==> src/rtl/c17_bist_pkg.sv <==
// Shared types and constants for the c17 exhaustive-pattern BIST controller.
// Fault-free signature of the c17 under the default MISR and seed is 8'hB6.
package c17_bist_pkg;

  typedef enum logic [1:0] {
    S_IDLE  = 2'd0,
    S_RUN   = 2'd1,
    S_FLUSH = 2'd2,
    S_DONE  = 2'd3
  } state_e;

  localparam int unsigned NUM_PAT   = 32;
  localparam int unsigned PAT_W     = 5;
  localparam logic [7:0]  MISR_POLY = 8'h1D;
  localparam logic [7:0]  MISR_SEED = 8'h00;
  localparam logic [7:0]  GOLDEN    = 8'hB6;

  function automatic logic [7:0] misr_step(
    input logic [7:0] s,
    input logic [7:0] poly,
    input logic [1:0] d
  );
    return {s[6:0], 1'b0}
         ^ (s[7] ? poly : 8'h00)
         ^ {6'b0, d};
  endfunction

endpackage

==> src/rtl/c17_misr.sv <==
// Two-input multiple-input signature register.
// clr reloads the seed and takes priority over a compaction step.
module c17_misr
  import c17_bist_pkg::*;
#(
  parameter logic [7:0] POLY = MISR_POLY,
  parameter logic [7:0] SEED = MISR_SEED
) (
  input  logic       clk,
  input  logic       rst_n,
  input  logic       clr,
  input  logic       en,
  input  logic [1:0] d,
  output logic [7:0] sig
);

  logic [7:0] sig_q;
  logic [7:0] sig_d;

  always_comb begin
    sig_d = sig_q;
    if (clr) begin
      sig_d = SEED;
    end else if (en) begin
      sig_d = misr_step(sig_q, POLY, d);
    end
  end

  always_ff @(posedge clk or negedge rst_n) begin
    if (!rst_n) begin
      sig_q <= SEED;
    end else begin
      sig_q <= sig_d;
    end
  end

  assign sig = sig_q;

endmodule

==> src/rtl/c17_bist_ctrl.sv <==
// BIST controller: drives all 32 c17 input patterns and compacts the
// two response bits into an 8-bit MISR signature.
module c17_bist_ctrl
  import c17_bist_pkg::*;
#(
  parameter int unsigned NUM_PAT   = c17_bist_pkg::NUM_PAT,
  parameter logic [7:0]  MISR_POLY = c17_bist_pkg::MISR_POLY,
  parameter logic [7:0]  MISR_SEED = c17_bist_pkg::MISR_SEED,
  parameter logic [7:0]  GOLDEN    = c17_bist_pkg::GOLDEN
) (
  input  logic       clk,
  input  logic       rst_n,
  input  logic       start,
  input  logic       abort,
  output logic [4:0] pat,
  input  logic       N22,
  input  logic       N23,
  output logic       busy,
  output logic       done,
  output logic       pass,
  output logic [7:0] signature
);

  localparam logic [PAT_W-1:0] LAST = PAT_W'(NUM_PAT - 1);

  state_e           state_q, state_d;
  logic [PAT_W-1:0] cnt_q, cnt_d;
  logic [1:0]       resp_q, resp_d;
  logic             busy_q, busy_d;
  logic             done_q, done_d;
  logic             misr_clr;
  logic             misr_en;
  logic [7:0]       sig;

  always_comb begin
    state_d  = state_q;
    cnt_d    = cnt_q;
    resp_d   = resp_q;
    misr_clr = 1'b0;
    misr_en  = 1'b0;
    if (abort) begin
      state_d  = S_IDLE;
      cnt_d    = '0;
      misr_clr = 1'b1;
    end else begin
      unique case (state_q)
        S_IDLE, S_DONE: begin
          if (start) begin
            state_d  = S_RUN;
            cnt_d    = '0;
            misr_clr = 1'b1;
          end
        end
        S_RUN: begin
          resp_d = {N23, N22};
          // resp_q holds nothing valid until the first RUN edge latches it
          misr_en = (cnt_q != '0);
          if (cnt_q == LAST) begin
            state_d = S_FLUSH;
          end else begin
            cnt_d = cnt_q + PAT_W'(1);
          end
        end
        S_FLUSH: begin
          misr_en = 1'b1;
          state_d = S_DONE;
        end
        default: begin
          state_d = S_IDLE;
        end
      endcase
    end
  end

  assign busy_d = (state_d == S_RUN) || (state_d == S_FLUSH);
  assign done_d = (state_d == S_DONE);

  always_ff @(posedge clk or negedge rst_n) begin
    if (!rst_n) begin
      state_q <= S_IDLE;
      cnt_q   <= '0;
      resp_q  <= '0;
      busy_q  <= 1'b0;
      done_q  <= 1'b0;
    end else begin
      state_q <= state_d;
      cnt_q   <= cnt_d;
      resp_q  <= resp_d;
      busy_q  <= busy_d;
      done_q  <= done_d;
    end
  end

  c17_misr #(
    .POLY (MISR_POLY),
    .SEED (MISR_SEED)
  ) u_misr (
    .clk   (clk),
    .rst_n (rst_n),
    .clr   (misr_clr),
    .en    (misr_en),
    .d     (resp_q),
    .sig   (sig)
  );

  assign pat       = cnt_q;
  assign busy      = busy_q;
  assign done      = done_q;
  assign signature = sig;
  assign pass      = done_q && (sig == GOLDEN);

endmodule

==> config.mk <==
export PLATFORM = asap7
export DESIGN_NAME = c17_bist_ctrl
export DESIGN_NICKNAME = d
export VERILOG_FILES = /design/src/rtl/c17_bist_pkg.sv /design/src/rtl/c17_misr.sv /design/src/rtl/c17_bist_ctrl.sv
export SDC_FILE = /design/constraint.sdc
export NUM_CORES = 1
export LEC_CHECK = 0
export ABC_CLOCK_PERIOD_IN_PS = 311
export BUFFER_PORTS_ARGS = -buffer_cell BUFx2_ASAP7_75t_R
export CAP_MARGIN = 20
export CORE_MARGIN = 1
export CORE_UTILIZATION = 53
export CORNER = WC
export CTS_BUF_LIST = BUFx4_ASAP7_75t_R
export CTS_CLUSTER_DIAMETER = 25
export DETAILED_ROUTE_END_ITERATION = 8
export HOLD_SLACK_MARGIN = 6.0
export PLACE_DENSITY = 0.8
export SLEW_MARGIN = 20
export SYNTH_ARGS = -nofsm -noshare
export SYNTH_HDL_FRONTEND = slang
export SYNTH_SLANG_ARGS = --single-unit
==> constraint.sdc <==
# times in ps, capacitances in fF
create_clock -name clk -period 311 [get_ports clk]
set_input_delay 77.75 -clock clk [delete_from_list [all_inputs] [get_ports clk]]
set_output_delay 77.75 -clock clk [all_outputs]
set_load 5 [all_outputs]
==> asap7_excerpts/config.mk <==
# Excerpt of asap7/config.mk
# The design's config.mk overrides what is set with ?=.
export DONT_USE_CELLS          = *x1p*_ASAP7* *xp*_ASAP7*
export DONT_USE_CELLS          += SDF* ICG*
export MIN_ROUTING_LAYER       ?= M2
export MIN_CLK_ROUTING_LAYER   ?= M4
export MAX_ROUTING_LAYER       ?= M7
==> asap7_excerpts/tech.lef <==
# Excerpt of asap7/lef/asap7_tech_1x_201209.lef
LAYER M1
  TYPE ROUTING ;
  DIRECTION VERTICAL ;
  PITCH 0.036 ;
  WIDTH 0.018 ;
END M1
LAYER M2
  TYPE ROUTING ;
  DIRECTION HORIZONTAL ;
  WIDTH 0.018 ;
  PITCH 0.045 0.036 ;
END M2
LAYER M3
  TYPE ROUTING ;
  DIRECTION VERTICAL ;
  PITCH 0.036 ;
  WIDTH 0.018 ;
END M3
LAYER M4
  TYPE ROUTING ;
  DIRECTION HORIZONTAL ;
  PITCH 0.048 ;
  WIDTH 0.024 ;
END M4
LAYER M5
  TYPE ROUTING ;
  DIRECTION VERTICAL ;
  PITCH 0.048 ;
  WIDTH 0.024 ;
END M5
LAYER M6
  TYPE ROUTING ;
  DIRECTION HORIZONTAL ;
  PITCH 0.064 ;
  WIDTH 0.032 ;
END M6
LAYER M7
  TYPE ROUTING ;
  DIRECTION VERTICAL ;
  PITCH 0.064 ;
  WIDTH 0.032 ;
  TYPE ROUTING ;
  DIRECTION VERTICAL ;
END M7
# Excerpt of asap7/lef/asap7sc7p5t_28_R_1x_220121a.lef
SITE asap7sc7p5t
  CLASS CORE ;
  SIZE 0.054 BY 0.270 ;
END asap7sc7p5t
==> asap7_excerpts/setRC.tcl <==
# Excerpt of asap7/setRC.tcl
# Resistance in kohm and capacitance in fF, per um of wire. Final timing uses extracted values instead.
set_layer_rc -layer M2 -resistance 4.62311E-02 -capacitance 1.84542E-01
set_layer_rc -layer M3 -resistance 3.63251E-02 -capacitance 1.53955E-01
set_layer_rc -layer M4 -resistance 2.03083E-02 -capacitance 1.89434E-01
set_layer_rc -layer M5 -resistance 1.93005E-02 -capacitance 1.71593E-01
set_layer_rc -layer M6 -resistance 1.18619E-02 -capacitance 1.76146E-01
set_layer_rc -layer M7 -resistance 1.25311E-02 -capacitance 1.47030E-01
set_wire_rc -signal -resistance 3.23151E-02 -capacitance 1.73323E-01
set_wire_rc -clock -resistance 5.13971E-02 -capacitance 1.44549E-01
==> asap7_excerpts/cells.lib <==
/* An excerpt, not the whole library; the values are those that the flow read. Cells: for some kinds
   of gate, the type with the most instances after synthesis (run 1). Some cells of the worst setup
   path after layout (run 1) are included. Some of that path's arcs have their delay table, in full.
   Further tables are examples, with their first few index points only. All files have the units and
   conditions of the first. Everything else is left out. */
/* asap7/lib/NLDM/asap7sc7p5t_AO_RVT_SS_nldm_211120.lib.gz */
library (asap7sc7p5t_AO_RVT_SS_nldm_211120) {
  delay_model : table_lookup;
  capacitive_load_unit (1,ff);
  leakage_power_unit : "1pW";
  time_unit : "1ps";
  voltage_unit : "1V";
  input_threshold_pct_fall : 50;
  input_threshold_pct_rise : 50;
  nom_temperature : 100;
  nom_voltage : 0.63;
  output_threshold_pct_fall : 50;
  output_threshold_pct_rise : 50;
  slew_lower_threshold_pct_fall : 10;
  slew_lower_threshold_pct_rise : 10;
  slew_upper_threshold_pct_fall : 90;
  slew_upper_threshold_pct_rise : 90;
  operating_conditions (PVT_0P63V_100C) {
    process : 1;
    temperature : 100;
    voltage : 0.63;
  }
  cell (AO21x1_ASAP7_75t_R) {
    area : 0.08748;
    leakage_power () {
      value : 1595.57;
    }
    pin (Y) {
      direction : output;
      function : "(A1 * A2) + (B)";
    }
    pin (A1) {
      direction : input;
      capacitance : 0.514506;
      rise_capacitance : 0.514506;
      fall_capacitance : 0.50706;
    }
    pin (A2) {
      direction : input;
      capacitance : 0.528252;
      rise_capacitance : 0.528014;
      fall_capacitance : 0.528252;
    }
    pin (B) {
      direction : input;
      capacitance : 0.529141;
      rise_capacitance : 0.525341;
      fall_capacitance : 0.529141;
    }
  }
}
/* asap7/lib/NLDM/asap7sc7p5t_INVBUF_RVT_SS_nldm_220122.lib.gz */
library (asap7sc7p5t_INVBUF_RVT_SS_nldm_211120) {
  lu_table_template (delay_template_7x7_x1) {
    variable_1 : input_net_transition;
    variable_2 : total_output_net_capacitance;
  }
  cell (INVx1_ASAP7_75t_R) {
    area : 0.04374;
    leakage_power () {
      value : 707.158;
    }
    pin (Y) {
      direction : output;
      function : "!A";
    }
    pin (A) {
      direction : input;
      capacitance : 0.578766;
      rise_capacitance : 0.578766;
      fall_capacitance : 0.578112;
    }
  }
  cell (INVx3_ASAP7_75t_R) {
    area : 0.0729;
    pin (Y) {
      direction : output;
      function : "!A";
      timing () {
        related_pin : "A";
        timing_sense : negative_unate;
        timing_type : combinational;
        cell_rise (delay_template_7x7_x1) {
          index_1 ("5, 10, 20, 40, 80, 160, 320");
          index_2 ("1.44, 2.88, 5.76, 11.52, 23.04, 46.08, 92.16");
          values ( \
            "7.89883, 11.0951, 17.2875, 29.6614, 54.2702, 103.538, 201.881", \
            "9.6285, 12.7958, 19.0848, 31.4124, 56.0521, 105.197, 203.59", \
            "12.6526, 16.4988, 22.6516, 35.0887, 59.7013, 108.839, 207.188", \
            "16.6741, 22.0196, 30.0672, 42.6919, 67.225, 116.441, 214.339", \
            "21.7425, 29.1648, 40.5314, 56.9898, 82.3563, 130.745, 229.26", \
            "28.1855, 38.4913, 54.226, 77.2966, 110.864, 160.448, 259.1", \
            "36.462, 50.1739, 71.7124, 103.946, 150.707, 218.588, 320.473" \
          );
        }
      }
    }
    pin (A) {
      direction : input;
      capacitance : 1.64217;
      rise_capacitance : 1.64217;
      fall_capacitance : 1.6398;
    }
  }
}
/* asap7/lib/NLDM/asap7sc7p5t_OA_RVT_SS_nldm_211120.lib.gz */
library (asap7sc7p5t_OA_RVT_SS_nldm_211120) {
  cell (OA211x2_ASAP7_75t_R) {
    area : 0.11664;
    leakage_power () {
      value : 2244.72;
    }
    pin (Y) {
      direction : output;
      function : "(A1 * B * C) + (A2 * B * C)";
    }
    pin (A1) {
      direction : input;
      capacitance : 0.452518;
      rise_capacitance : 0.450054;
      fall_capacitance : 0.452518;
    }
    pin (A2) {
      direction : input;
      capacitance : 0.481403;
      rise_capacitance : 0.481403;
      fall_capacitance : 0.480953;
    }
    pin (B) {
      direction : input;
      capacitance : 0.364942;
      rise_capacitance : 0.364942;
      fall_capacitance : 0.359935;
    }
    pin (C) {
      direction : input;
      capacitance : 0.375156;
      rise_capacitance : 0.375156;
      fall_capacitance : 0.368269;
    }
  }
}
/* asap7/lib/NLDM/asap7sc7p5t_SEQ_RVT_SS_nldm_220123.lib */
library (asap7sc7p5t_SEQ_RVT_SS_nldm_220123) {
  lu_table_template (delay_template_7x7) {
    variable_1 : input_net_transition;
    variable_2 : total_output_net_capacitance;
  }
  power_lut_template (passive_power_template_7x1) {
    variable_1 : input_transition_time;
  }
  cell (DFFASRHQNx1_ASAP7_75t_R) {
    area : 0.37908;
    leakage_power () {
      value : 4004.39;
    }
    pin (QN) {
      direction : output;
      function : "IQN";
      timing () {
        related_pin : "CLK";
        timing_sense : non_unate;
        timing_type : rising_edge;
        cell_fall (delay_template_7x7) {
          index_1 ("5, 10, 20, 40, 80, 160, 320");
          index_2 ("0.72, 1.44, 2.88, 5.76, 11.52, 23.04, 46.08");
          values ( \
            "80.3453, 89.6984, 103.894, 124.444, 157.11, 215.258, 327.35", \
            "82.1774, 91.5516, 105.75, 126.286, 158.988, 217.08, 329.112", \
            "85.879, 95.2297, 109.433, 129.978, 162.66, 220.817, 332.963", \
            "92.7843, 102.134, 116.347, 136.878, 169.595, 227.733, 339.94", \
            "103.8, 113.186, 127.4, 147.952, 180.674, 238.76, 350.848", \
            "119.48, 128.851, 143.06, 163.615, 196.357, 254.443, 366.515", \
            "141.763, 151.05, 165.217, 185.76, 218.484, 276.574, 388.898" \
          );
        }
      }
    }
    pin (CLK) {
      direction : input;
      capacitance : 0.433982;
      rise_capacitance : 0.433982;
      fall_capacitance : 0.433396;
      internal_power () {
        when : "(!D * !RESETN * !SETN * !QN)";
        rise_power (passive_power_template_7x1) {
          index_1 ("5, 10, 20");
          values ( \
            "0.212268, 0.210696, 0.208206" \
          );
        }
      }
    }
    pin (D) {
      direction : input;
      capacitance : 0.527811;
      rise_capacitance : 0.527811;
      fall_capacitance : 0.521693;
    }
    pin (RESETN) {
      direction : input;
      capacitance : 0.704025;
      rise_capacitance : 0.704025;
      fall_capacitance : 0.701066;
    }
    pin (SETN) {
      direction : input;
      capacitance : 1.02641;
      rise_capacitance : 1.02641;
      fall_capacitance : 1.0259;
    }
    ff (IQN,IQNN) {
      clear : "!SETN";
      clocked_on : "CLK";
      next_state : "!D";
      preset : "!RESETN";
    }
  }
}
/* asap7/lib/NLDM/asap7sc7p5t_SIMPLE_RVT_SS_nldm_211120.lib.gz */
library (asap7sc7p5t_SIMPLE_RVT_SS_nldm_211120) {
  lu_table_template (delay_template_7x7_x1) {
    variable_1 : input_net_transition;
    variable_2 : total_output_net_capacitance;
  }
  cell (AND4x1_ASAP7_75t_R) {
    area : 0.10206;
    pin (Y) {
      direction : output;
      function : "(A * B * C * D)";
      timing () {
        related_pin : "A";
        timing_sense : positive_unate;
        timing_type : combinational;
        cell_rise (delay_template_7x7_x1) {
          index_1 ("5, 10, 20, 40, 80, 160, 320");
          index_2 ("0.72, 1.44, 2.88, 5.76, 11.52, 23.04, 46.08");
          values ( \
            "39.1827, 45.6972, 56.7521, 76.3019, 113.617, 187.394, 334.621", \
            "40.2212, 46.7125, 57.6849, 77.281, 114.573, 188.429, 335.688", \
            "42.5681, 49.0651, 60.0527, 79.6205, 116.932, 190.724, 337.971", \
            "48.3751, 54.798, 65.6762, 85.3369, 122.654, 196.459, 343.713", \
            "58.105, 64.7437, 75.8849, 95.6346, 132.991, 206.779, 354.038", \
            "72.2912, 79.0489, 90.3428, 110.187, 148.354, 222.129, 369.276", \
            "93.3918, 100.515, 112.185, 132.275, 170.08, 244.746, 392.449" \
          );
        }
      }
    }
    pin (A) {
      direction : input;
      capacitance : 0.553061;
      rise_capacitance : 0.552403;
      fall_capacitance : 0.553061;
    }
    pin (B) {
      direction : input;
      capacitance : 0.510941;
      rise_capacitance : 0.510941;
      fall_capacitance : 0.502132;
    }
    pin (C) {
      direction : input;
      capacitance : 0.507309;
      rise_capacitance : 0.507309;
      fall_capacitance : 0.496968;
    }
    pin (D) {
      direction : input;
      capacitance : 0.526481;
      rise_capacitance : 0.526481;
      fall_capacitance : 0.514802;
    }
  }
}
# Use of the excerpt's cells after synthesis (run 1)
[synth_cell_usage] cell_type="DFFASRHQNx1" count=19 total_area_um2=7.203
[synth_cell_usage] cell_type="INVx1" count=19 total_area_um2=0.831
[synth_cell_usage] cell_type="AO21x1" count=13 total_area_um2=1.137
[synth_cell_usage] cell_type="OA211x2" count=10 total_area_um2=1.166
[synth_cell_usage] cell_type="AND4x1" count=2 total_area_um2=0.204
[synth_cell_usage] cell_type="types not in the excerpt (19)" count=68 total_area_um2=7.480
[synth_cell_usage] cell_type="total" count=131 total_area_um2=18.021

# Slew, load and delay along the final worst setup path (run 1)
# Loads are pin plus wire capacitance. Wire resistance can move a delay away from a plain table lookup.
[layout_launch] path_type="register -> output" launch_clock_arrival_ps=74.0
[layout_path_arcs] cell_type="DFFASRHQNx1" arc="CLK to QN" edge_in_out="rise to fall" input_wire_delay_ps=0.0 in_slew_ps=32.5 fanout=2 load_cap_fF=2.60 cell_delay_ps=110.9
[layout_path_arcs] cell_type="INVx3" arc="A to Y" edge_in_out="fall to rise" input_wire_delay_ps=0.2 in_slew_ps=57.8 fanout=2 load_cap_fF=1.22 cell_delay_ps=17.9
[layout_path_arcs] cell_type="AND4x1" arc="B to Y" edge_in_out="rise to rise" input_wire_delay_ps=0.1 in_slew_ps=21.1 fanout=1 load_cap_fF=0.68 cell_delay_ps=44.4
[layout_path_arcs] cell_type="AND4x1" arc="A to Y" edge_in_out="rise to rise" input_wire_delay_ps=0.1 in_slew_ps=22.4 fanout=1 load_cap_fF=0.62 cell_delay_ps=42.4
[layout_path_arcs] cell_type="BUFx3" arc="A to Y" edge_in_out="rise to rise" input_wire_delay_ps=0.0 in_slew_ps=21.2 fanout=1 load_cap_fF=5.14 cell_delay_ps=36.3
[layout_path_end] arrival_ps=326.9 required_ps=233.2 path_slack_ps=-93.7

==> results.txt, run 1 <==
The count of buffering cells on the critical path with inverters included is 2. The top cell types in the final layout, fill and taps aside, are BUFx2 (36), BUFx3 (23), BUFx6f (21). Setup repair after global routing could not meet its margin everywhere. Core box area: 32.8 sq um. The run gives 0 as the count of endpoints failing hold in the final timing report. In this run the clock root is driven by a BUFx4. The yosys synthesis warning count came out at 1. Of all nets on the critical path, the largest fanout is 2.

The die area was 61.3 sq um; the clock transition at the registers of the reported paths was 36 ps. At the pin with the least slew margin, the transition time is 129 ps. The layout filler cell count is 129. The area share of and/or/nand/nor cells after synthesis works out to 18.0%. In this design, the critical path's most frequently occurring cell is AND4x1. Registers take 7.20 sq um. Once detail routing completed, the nets flagged for antenna violations numbered 0. For this run the aggregate overflow at the end of global routing stands at 0. The cell family contributing the most delay on the critical path is flip-flops. For the area taken by multi-input logic gates, the log shows 8.98 sq um. In this run the cell area of the synthesized design comes to 18.0 sq um.

Summing the sequential cell areas from Yosys gives 40.0% of the chip area. The checks that failed: negative setup slack. The logs give -93.7 ps for the post-route worst setup slack and 76 ps for the clock latency of the later-clocked register in the worst-skew pair.

Data on the critical path arrives at its endpoint at 327 ps. Cell type of the slowest stage on the worst timing path: DFFASRHQNx1. STA puts the critical path data required time at 233 ps. The combinational family with the most area after synthesis is compound AO/OA/AOI/OAI gates. The overall die height was 7.83 microns; the flip-flop and latch count after synthesis was 19. The repair_antennas step left the layout with diodes totalling 0. The worst setup path is launched from a flip-flop. The adder-cell share of the synthesized area works out to 0.728%. The power per unit of standard cell area came out at 3980 mW/mm^2.

Measured on the finished design, the core utilization comes to 85.8%. Before antenna repair, the detailed router went through 4 iterations. The routed via count is 1,558.

The run gives 1 as the number of H-tree branching levels. On the final layout, the worst hold slack is 12.9 ps. Of all flip-flops after synthesis, the portion carrying an async set or reset was 100%. The clock tree buffer depth is 2, and the wire length of the first global-routing pass is 711 microns. In this run, post-CTS hold repair placed 0 buffers. The share of the cycle needed by the critical path after routing is 130%.

The run finished, with violations left. The placed wire-length estimate after detailed placement was 277 microns; the biggest cell delay along the critical path was 111 ps. The routed design could run at a clock period as short as 405 ps.

The nature of the critical path endpoint is a primary output. In the final design database the tool counted 230 nets. Measured against its own limit, the worst slew margin works out to 59.7%.

A synthesized cell averages 0.138 sq um. Among all flip-flop cells after synthesis, the most frequent one is DFFASRHQNx1. For this configuration, the core starts out at a cell density of 55.0%. Max-cap violations in this run came to 0. The total leakage power came out at 444 nW. The number of pins exceeding their max-slew limit in the final report was 0. The critical path is of the reg -> out type. For this design, the sink count on the clock tree is 19. The total power of the final layout was 0.000112 W; the DRC violation total after the first TritonRoute iteration was 33.

The routed via count divided by cell count works out to 5.88. Total negative slack: -1064 ps. The xor and xnor area share after synthesis was 6.31%. The routed wire length is 441 microns. The logs give 0.503 for the weighted congestion reported at the end of routability-driven placement and 0 for the number of remaining DRC errors. The number of global-route vias before repair is 1,548, and the number of buffer cells added on primary ports is 21. The distinct cell type count of the synthesized netlist came out at 24.

The share of the synthesized area in compound gates (AO/OA/AOI/OAI) came out at 23.8%. TritonCTS built the clock tree. The wire length per cell after detailed routing was 1.66 microns. Synthesis handed over a netlist of 131 instances. The ratio of cells with drive above 1 in the final layout came out at 58.7%. After floorplanning, the core was divided into 21 placement rows. In the global route stage, overall resource usage came out at 9.44%.

The class of the most critical hold timing path is in -> async. The maximum clock frequency came out at 2470 MHz. The pin count of the biggest net entering global routing is 20, and the worst clock skew is 5.17 ps. The most common cell after layout, fill and taps aside is BUFx2.

The run gives 3 as the number of clock buffers inserted by TritonCTS. Walking the worst path, the cells encountered are INVx3 > AND4x1 > AND4x1 > BUFx3. The die width came out at 7.83 microns. IR analysis of the VDD net gives a maximum drop of 2.93 mV. For this design the top-level I/O count stands at 22. The area growth from synthesis to layout was 55.9%; the setup-violating endpoint count in the final report was 28.
repair_timing:
action	4_1_cts	5_1_grt
cloned	0	0
resized for setup	87	8
setup buffers	31	8
endpoints found under the setup margin	33	33
pin swaps	16	11
layout make-up:
| class | count | share of cell area [%] |
|---|---|---|
| Multi-Input combinational cell | 79 | 32.0 |
| Sequential cell | 19 | 25.6 |
| Tie cell | 19 | 2.96 |
| Inverter | 19 | 3.94 |
| Tap cell | 42 | 4.36 |
| Timing Repair Buffer | 83 | 29.7 |
| Clock buffer | 4 | 1.45 |
Yosys cell counts, types with 2 or more instances:
cell | n | area share, %
OA211x2 | 10 | 6.5
DFFASRHQNx1 | 19 | 40
AOI211x1 | 6 | 5.8
BUFx6f | 2 | 1.6
OR3x1 | 8 | 3.9
AND3x1 | 4 | 1.9
AOI21x1 | 4 | 2.6
AND2x2 | 9 | 4.4
AO32x1 | 4 | 2.6
INVx1 | 19 | 4.6
XNOR2x2 | 5 | 4.4
AO21x1 | 13 | 6.3
AND4x1 | 2 | 1.1
NAND2x1 | 4 | 1.9
BUFx3 | 4 | 1.9
NOR2x1 | 4 | 1.9
BUFx2 | 7 | 2.8
stage by stage:
step	setup WS, ps	std cells	instance area, sq um
global placement	-33.4	227	22.7
CTS	-110	262	27.7
floorplan	-46.8	149	18.9
global route	-104	265	28.1
finish	-93.7	265	28.1
detailed placement	-38.6	227	22.7
sequential cells by signal, summed over array words and instances, names as in the netlist:
register    cells
u_misr.sig      8
pat             5
resp_q          2
state_q         2
busy            1
done            1
cell families (layout without fill, tap and decap cells):
kind of cell,Yosys count,in the layout
buffers and inverters,32,106
adder cells (fa/ha/maj),1,1
other,1,19
flip-flops,19,19
AO/OA/AOI/OAI,37,37
AND/OR/NAND/NOR,34,34
XOR/XNOR,7,7
layer usage:
metal / global-route usage (%) / wire length [microns] / up-vias
M1: - / - / 607
M2: 19.3 / 143 / 825
M3: 20.7 / 236 / 111
M4: 3.06 / 47 / 15
M5: 2.88 / 13 / 0
M6: 0 / 0 / 0
M7: 0 / 0 / -
report_power, final:
group	total [W]	leakage (nW)	switching, W	internal, W
registers	0.0000382	36.5	0.00000131	0.0000368
clock network	0.0000368	6.60	0.0000187	0.0000181
logic	0.0000369	401	0.0000176	0.0000189
final timing paths:
path                               start             to  cells after the start  slack [ps]
setup / recovery           u_misr.sig[7]           pass                      4         -94
hold / removal                     rst_n           busy                      1          13
setup reg to reg           u_misr.sig[0]  u_misr.sig[1]                      6         -57
hold reg to reg            u_misr.sig[4]  u_misr.sig[5]                      2         131
max in group asynchronous          rst_n  u_misr.sig[0]                      1         264
min in group clk                   abort     state_q[0]                      2          16
No activity file was read; power rests on OpenSTA's default activity.
==> run 2, diff against run 1 <==
--- a/config.mk
+++ b/config.mk
@@ -5,10 +5,9 @@
 export SDC_FILE = /design/constraint.sdc
 export NUM_CORES = 1
 export LEC_CHECK = 0
-export ABC_CLOCK_PERIOD_IN_PS = 311
+export ABC_CLOCK_PERIOD_IN_PS = 327
 export BUFFER_PORTS_ARGS = -buffer_cell BUFx2_ASAP7_75t_R
 export CAP_MARGIN = 20
-export CORE_MARGIN = 1
 export CORE_UTILIZATION = 53
 export CORNER = WC
 export CTS_BUF_LIST = BUFx4_ASAP7_75t_R
==> constraint.sdc (replaced) <==
# times in ps, capacitances in fF
create_clock -name clk -period 327 [get_ports clk]
set_input_delay 81.75 -clock clk [delete_from_list [all_inputs] [get_ports clk]]
set_output_delay 81.75 -clock clk [all_outputs]
set_load 5 [all_outputs]
==> results.txt, run 2 (synthesis gave the netlist of run 1 again) <==
The wire length per cell after detailed routing is 1.75 microns. The later pin in the worst-skew pair is clocked with a latency of 74 ps. Global routing used 19.9% of the available M2 tracks. Summed over all nets, the half-perimeter wirelength after detailed placement is 282 microns. In the global route stage, M4 resource usage came out at 2.64%. The clock period minus worst slack came out at 411 ps.

Clock-pin slew was measured on the worst setup and hold paths at 32 ps. The area growth from synthesis to layout was 48.7%; the worst slew margin relative to its limit was 59.5%. The kind of start point of the critical path was a flip-flop. M2 is the most crowded layer. Once placement finished, the instance area stood at 22.4 sq um. Setup slack on the worst reg-to-reg path comes out at -76 ps.

The logs give 3.18 mV for the maximum vdd ir drop and 77 for the DRC violation total after the first TritonRoute iteration. The register with the most flip-flops in the layout has 8 of them. Once the floorplan was initialized, standard cells occupied 55.0% of the core.

The number of H-tree branching levels is 1, and the worst-case reg-to-reg path depth is 7. From bottom edge to top edge, the die measures 7.83 microns. Data on the critical path is required at its endpoint by 245 ps.

Max-cap violations in this run came to 0. Type of the worst setup path: reg -> out. 22 I/O pins were placed. For the pin with the worst max-slew slack, the measured transition is 130 ps. The quantity of hold-fixing buffers added after cts is 0.

The ratio of cells with drive above 1 in the final layout works out to 57.4%. The tree built by TritonCTS fans out to 19 sinks. The checks that failed: negative setup slack. The M3 layer usage reported by global route was 19.6%. The run gives 0.522 as the weighted congestion reported at the end of routability-driven placement.

The logs give 0 for the count of endpoints failing hold in the final timing report and 21 for the number of rows in the core area. The area taken by flip-flops and latches came out at 7.20 sq um. The count of nets left with antenna violations once routing finished came out at 0. The run gives 0 as the final antenna diode count. The tools report the number of pins exceeding their max-slew limit in the final report as 0. The detailed router placed 1,585 vias in this run. The finished cells cover 26.8 sq um. Of the available clock period, the critical path in the final layout requires 126%. In the layout the commonest cells are BUFx2 (36), BUFx3 (24), DFFASRHQNx1 (19), TIEHIx1 (19), BUFx6f (14).

The die area is 61.3 sq um, and the wire length of the first global-routing pass is 707 microns. The logs give 8.88 sq um for the area taken by multi-input logic gates and -26.8 ps for the post-place setup slack. The floorplan step defined a core boundary enclosing 32.8 sq um. Once layout is complete, the utilization of the core stands at 81.8%. The power per unit of standard cell area was 3850 mW/mm^2. The number of remaining DRC errors came out at 0. TritonCTS built the clock tree.

Summed over all cells, the static leakage comes to 397 nW. At the worst endpoint, the arrival time is 329 ps. The post-route worst setup slack was -84.2 ps. Origin of the critical flop-to-flop path: u_misr.sig[7]. The tools report the CTS root buffer as BUFx4. The number of detailed-route iterations in the first pass came out at 3.

The routed wire length was 451 microns; the total negative slack was -873 ps. The clock passes through at most 2 buffers. The nature of the critical path endpoint was a primary output. Dividing the detail-routed via count by the number of cells gives 6.14. The reg-to-reg endpoint is u_misr.sig[0]. Setup repair after global routing could not meet its margin everywhere. In this run the worst hold path is classified as in -> async.

The run finished, with violations left. Leaving out fill and tap cells, the most frequent cell in the layout is BUFx2. The setup-violating endpoint count in the final report was 26; the total power of the final layout was 0.000103 W. The logs give 3.48 ps for the worst clock skew and 9.33% for the total global routing track utilization. During placement, the flow inserted port buffers numbering 21. The residual overflow from global routing was 0; the die width was 7.83 microns. For this run, the post-layout net count is 223.

The filler cells instantiated in the layout total 143. The tools report the number of clock buffers inserted by TritonCTS as 3. Of all nets on the critical path, the largest fanout is 2.

Entering global routing, the biggest net connects 20 pins. The maximum clock frequency was 2430 MHz; the number of global-route vias before repair was 1,502.
## run 2: what timing repair did
item,in CTS,in global routing
setup endpoints to repair,24,31
resized for setup,54,21
setup buffers,23,10
pin swaps,15,12
## run 2: how the worst max path moves through the flow
stage	slack, ps	depth (start not counted)	from	to
floorplan	-31	7	state_q[0]	pat[1]
global placement	-17	5	u_misr.sig[7]	u_misr.sig[4]
CTS	-81	4	u_misr.sig[1]	pass
global route	-93	4	u_misr.sig[7]	pass
finish	-84	4	u_misr.sig[7]	pass
detailed placement	-27	5	u_misr.sig[7]	u_misr.sig[4]
## run 2: final cells by class
class / instances / share of cell area [%]
inverter: 19 / 4.13
multi-input combinational: 79 / 33.1
tap: 42 / 4.57
tie: 19 / 3.10
timing repair buffer: 76 / 26.7
sequential: 19 / 26.9
clock buffer: 4 / 1.52
## run 2: through the flow
step                      std cells  hold WS, ps
after floorplan                 149         53.5
after global placement          224          105
after detailed placement        224          106
after CTS                       251         21.2
after global routing            258         23.2
final                           258         19.0
## run 2: report_power, final
group / total (W) / internal [W] / switching, W
sequential: 0.0000368 / 0.0000351 / 0.00000174
combinational: 0.0000325 / 0.0000161 / 0.0000161
clock: 0.0000338 / 0.0000172 / 0.0000166
## run 2: metal layers
layer  up-vias  routed length (microns)
M1         592                        -
M2         849                      142
M3         126                      242
M4          18                       50
M5           0                       17
M6           0                        0
M7           -                        0
## run 2: worst max-delay path, stage by stage, from the launching register on
cell	delay, ps
DFFASRHQNx1	104
INVx2	23
AND4x1	46
AND4x1	46
BUFx3	36
==> run 3, diff against run 2 <==
--- a/config.mk
+++ b/config.mk
@@ -5,7 +5,8 @@
 export SDC_FILE = /design/constraint.sdc
 export NUM_CORES = 1
 export LEC_CHECK = 0
-export ABC_CLOCK_PERIOD_IN_PS = 327
+export ABC_AREA = 1
+export ABC_CLOCK_PERIOD_IN_PS = 470
 export BUFFER_PORTS_ARGS = -buffer_cell BUFx2_ASAP7_75t_R
 export CAP_MARGIN = 20
 export CORE_UTILIZATION = 53
@@ -14,7 +15,7 @@
 export CTS_CLUSTER_DIAMETER = 25
 export DETAILED_ROUTE_END_ITERATION = 8
 export HOLD_SLACK_MARGIN = 6.0
-export PLACE_DENSITY = 0.8
+export PLACE_DENSITY = 0.77
 export SLEW_MARGIN = 20
 export SYNTH_ARGS = -nofsm -noshare
 export SYNTH_HDL_FRONTEND = slang
==> constraint.sdc (replaced) <==
# times in ps, capacitances in fF
create_clock -name clk -period 470 [get_ports clk]
set_input_delay 117.5 -clock clk [delete_from_list [all_inputs] [get_ports clk]]
set_output_delay 117.5 -clock clk [all_outputs]
set_load 5 [all_outputs]
==> results.txt, run 3 <==
In this run the horizontal extent of the chip is 7.68 microns. The number of H-tree branching levels is 1, and the worst-margin pin slew is 234 ps. The core box area is 30.3 sq um, and the total negative slack is 0 ps. Setup-violating endpoint count in the final report: 0.

The ratio of cells with drive above 1 in the final layout came out at 29.9%. The initial utilization of the core area, before any placement, comes to 56.3%. Leaving out fill and tap cells, the most frequent cell in the layout is BUFx2. The cell sitting at the root of the clock tree is a BUFx4. The area taken by flip-flops and latches was 7.20 sq um. The run gives 353 ps as the endpoint required time on the critical path. The kind of start point of the critical path is a flip-flop.

The first global-routing pass estimated 468 microns of wire. TritonCTS built the clock tree. In the global route stage, overall resource usage came out at 6.21%. The most used flip-flop cell after synthesis is DFFASRHQNx1. For this run the aggregate overflow at the end of global routing stands at 0. At the later pin of the worst-skew pair, clock insertion delay measures 73 ps. The tools report the final antenna diode count as 0. By count the netlist is led by INVx1 (21), DFFASRHQNx1 (19), AO21x1 (10), NOR2x1 (10), AOI21x1 (9). The floorplan has 20 rows.

The routed via count was 1,097. The antenna violation net count after detailed routing came out at 0. The area growth from synthesis to layout is 24.0%. In the final layout, the multi-input gates occupy 8.35 sq um. The library cell appearing most often on the critical path is AND4x1. The fraction of synthesized cell area taken by the top area cell type works out to 42.2%. The clock transition at the registers of the reported paths was 31 ps.

Before antenna repair, the detailed router went through 2 iterations. Setup slack on the worst reg-to-reg path comes out at 85 ps. For this run, the post-layout net count is 174. The synthesized design contains 19 register bits.

The min-delay analysis places its worst path in the category in -> async. The cell count after synthesis came out at 121. The tools report the end of the critical path as pass. For the total leakage power, the log shows 222 nW. In this run the worst setup path begins at u_misr.sig[5]. The register with the most flip-flops in the layout has 8 of them.

The share of the cycle needed by the critical path after routing works out to 96.2%. For the clock sink count, the log shows 19. After layout, the design draws a total of 0.0000601 W. The worst register-to-register path ends at u_misr.sig[3]. The layout filler cell count is 180. INVx1 is the most common cell in the netlist. Entering global routing, the biggest net connects 20 pins.

The tools report the clock tree buffer depth as 2. The type of the worst setup path was reg -> out. The tools report the nature of the critical path endpoint as a primary output.

The yosys synthesis warning count is 1, and the count of endpoints failing hold in the final timing report is 0. For the number of pins exceeding their max-slew limit in the final report, the log shows 0. The worst-case IR drop observed on VDD is 2.41 mV.

The wire length per cell after detailed routing was 1.31 microns; the total standard cell area after synthesis was 17.1 sq um. The worst-case reg-to-reg path depth is 7, and the placed wire-length estimate after detailed placement is 219 microns. For the signal arrival time at the worst endpoint, the log shows 335 ps. For the routed wire length, the log shows 272 microns.

The flow ran to the end, and the final reports show no timing, DRC or antenna violations. The weighted congestion reported at the end of routability-driven placement came out at 0.485. The power per unit of standard cell area works out to 2840 mW/mm^2. The quantity of hold-fixing buffers added after cts is 0.

The run gives 132 microns as the detailed-routed wire length on M3. Leaving out fill and tap cells, the most frequent cells in the layout are BUFx2 (28), INVx1 (20), DFFASRHQNx1 (19), TIEHIx1 (19). Port buffering added 21 buffers. Wire segments on M4 add up to 26 microns in the final route. In the routed design, unresolved DRC markers number 0.

The largest total area in the synthesized netlist belongs to DFFASRHQNx1. In this run the worst path has a maximum fanout of 3. The signal on the critical path passes through INVx2 > AND4x1 > AND4x1 > BUFx2. The number of different library cells used by synthesis comes to 26.

The maximum clock frequency is 2210 MHz, and the non-filler instance count after layout is 207. The slowest stage of the critical path is the DFFASRHQNx1 cell. Across the routed clock network, the largest skew measured is 4.18 ps. By area the synthesized netlist is led by DFFASRHQNx1 (42%), NAND3x1 (7.5%), AOI21x1 (6.1%), OAI21x1 (5.5%), INVx1 (5.4%).

After detailed routing, the number of vias per cell comes to 5.30. Subtracting the final worst setup slack from the clock period gives 452 ps. The die covers 58.9 sq um. After detailed placement, the design holds a cell count of 198. The number of clock buffers inserted by TritonCTS came out at 3.

The biggest cell delay along the critical path was 104 ps. The origin of the critical flop-to-flop path was state_q[1]. For the proportion of synthesized chip area in sequential cells, the log shows 42.2%. The overall die height was 7.68 microns; the number of global-route vias before repair was 1,088. For this block, wires on M2 add up to 101 microns. Setup repair after global routing left no endpoint under its margin.

A synthesized cell averages 0.141 sq um. The tool flagged a number of max-cap violations equal to 0. Of all flip-flops after synthesis, the portion carrying an async set or reset was 100%.

The worst pin sits at a relative slew slack of 26.9%. For the count of boundary I/O pins, the log shows 22. The first routing iteration left 24 violations.
[run 3: kinds of logic (layout without fill, tap and decap cells)]
family,count (synthesis),count (layout),synth area share [%]
xor gates and xnor gates,6,6,5.64
buffers and inverters,28,56,8.63
other,1,19,0.256
AOI/OAI and AO/OA,30,30,18.9
and+or+nand+nor,37,37,24.4
DFF,19,19,42.2
[run 3: repair_timing]
item	CTS	global route
endpoints found under the setup margin	0	1
setup buffers	0	5
resized for setup	0	1
[run 3: worst min path at each step]
stage / slack (ps) / cells past startpoint / from / end
global route: 61 / 1 / rst_n / u_misr.sig[5]
finish: 58 / 1 / rst_n / u_misr.sig[5]
CTS: 59 / 1 / rst_n / u_misr.sig[5]
global placement: 89 / 1 / u_misr.sig[4] / u_misr.sig[4]
detailed placement: 91 / 1 / u_misr.sig[4] / u_misr.sig[4]
floorplan: 84 / 1 / u_misr.sig[4] / u_misr.sig[4]
[run 3: power by group]
part	switching [W]	total (W)	internal [W]	leakage, nW
logic	0.00000756	0.0000120	0.00000421	179
registers	0.00000136	0.0000255	0.0000241	36.4
clock network	0.0000108	0.0000227	0.0000120	6.60
[run 3: worst max-delay path, delay by kind of cell (launching register included)]
| family | cells | cell delay (ps) |
|---|---|---|
| buffers and inverters | 2 | 69 |
| flip-flops | 1 | 104 |
| AND/OR/NAND/NOR | 2 | 87 |
[run 3: area by class of cell]
class | count | area share [%]
tap | 40 | 5.51
multi-input combinational | 73 | 39.5
clock buffer | 4 | 1.93
inverter | 24 | 5.51
sequential | 19 | 34.0
timing repair buffer | 28 | 9.64
tie | 19 | 3.93
[run 3: stage by stage]
stage / util, % / cell area [sq um] / setup WS [ps] / hold WS [ps]
finish: 69.8 / 21.2 / 18.0 / 58.0
global route: 69.8 / 21.2 / 3.51 / 60.6
CTS: 68.6 / 20.8 / 8.42 / 58.5
detailed placement: 67.2 / 20.4 / 67.9 / 91.0
global placement: 67.2 / 20.4 / 72.5 / 88.8
floorplan: - / 17.9 / 67.1 / 84.1
[run 3: layer usage]
layer,track usage [%],share of wire [%]
M7,0,0
M6,0,0
M5,2.89,4.4
M4,2.33,9.6
M3,12.3,49
M2,13.0,37
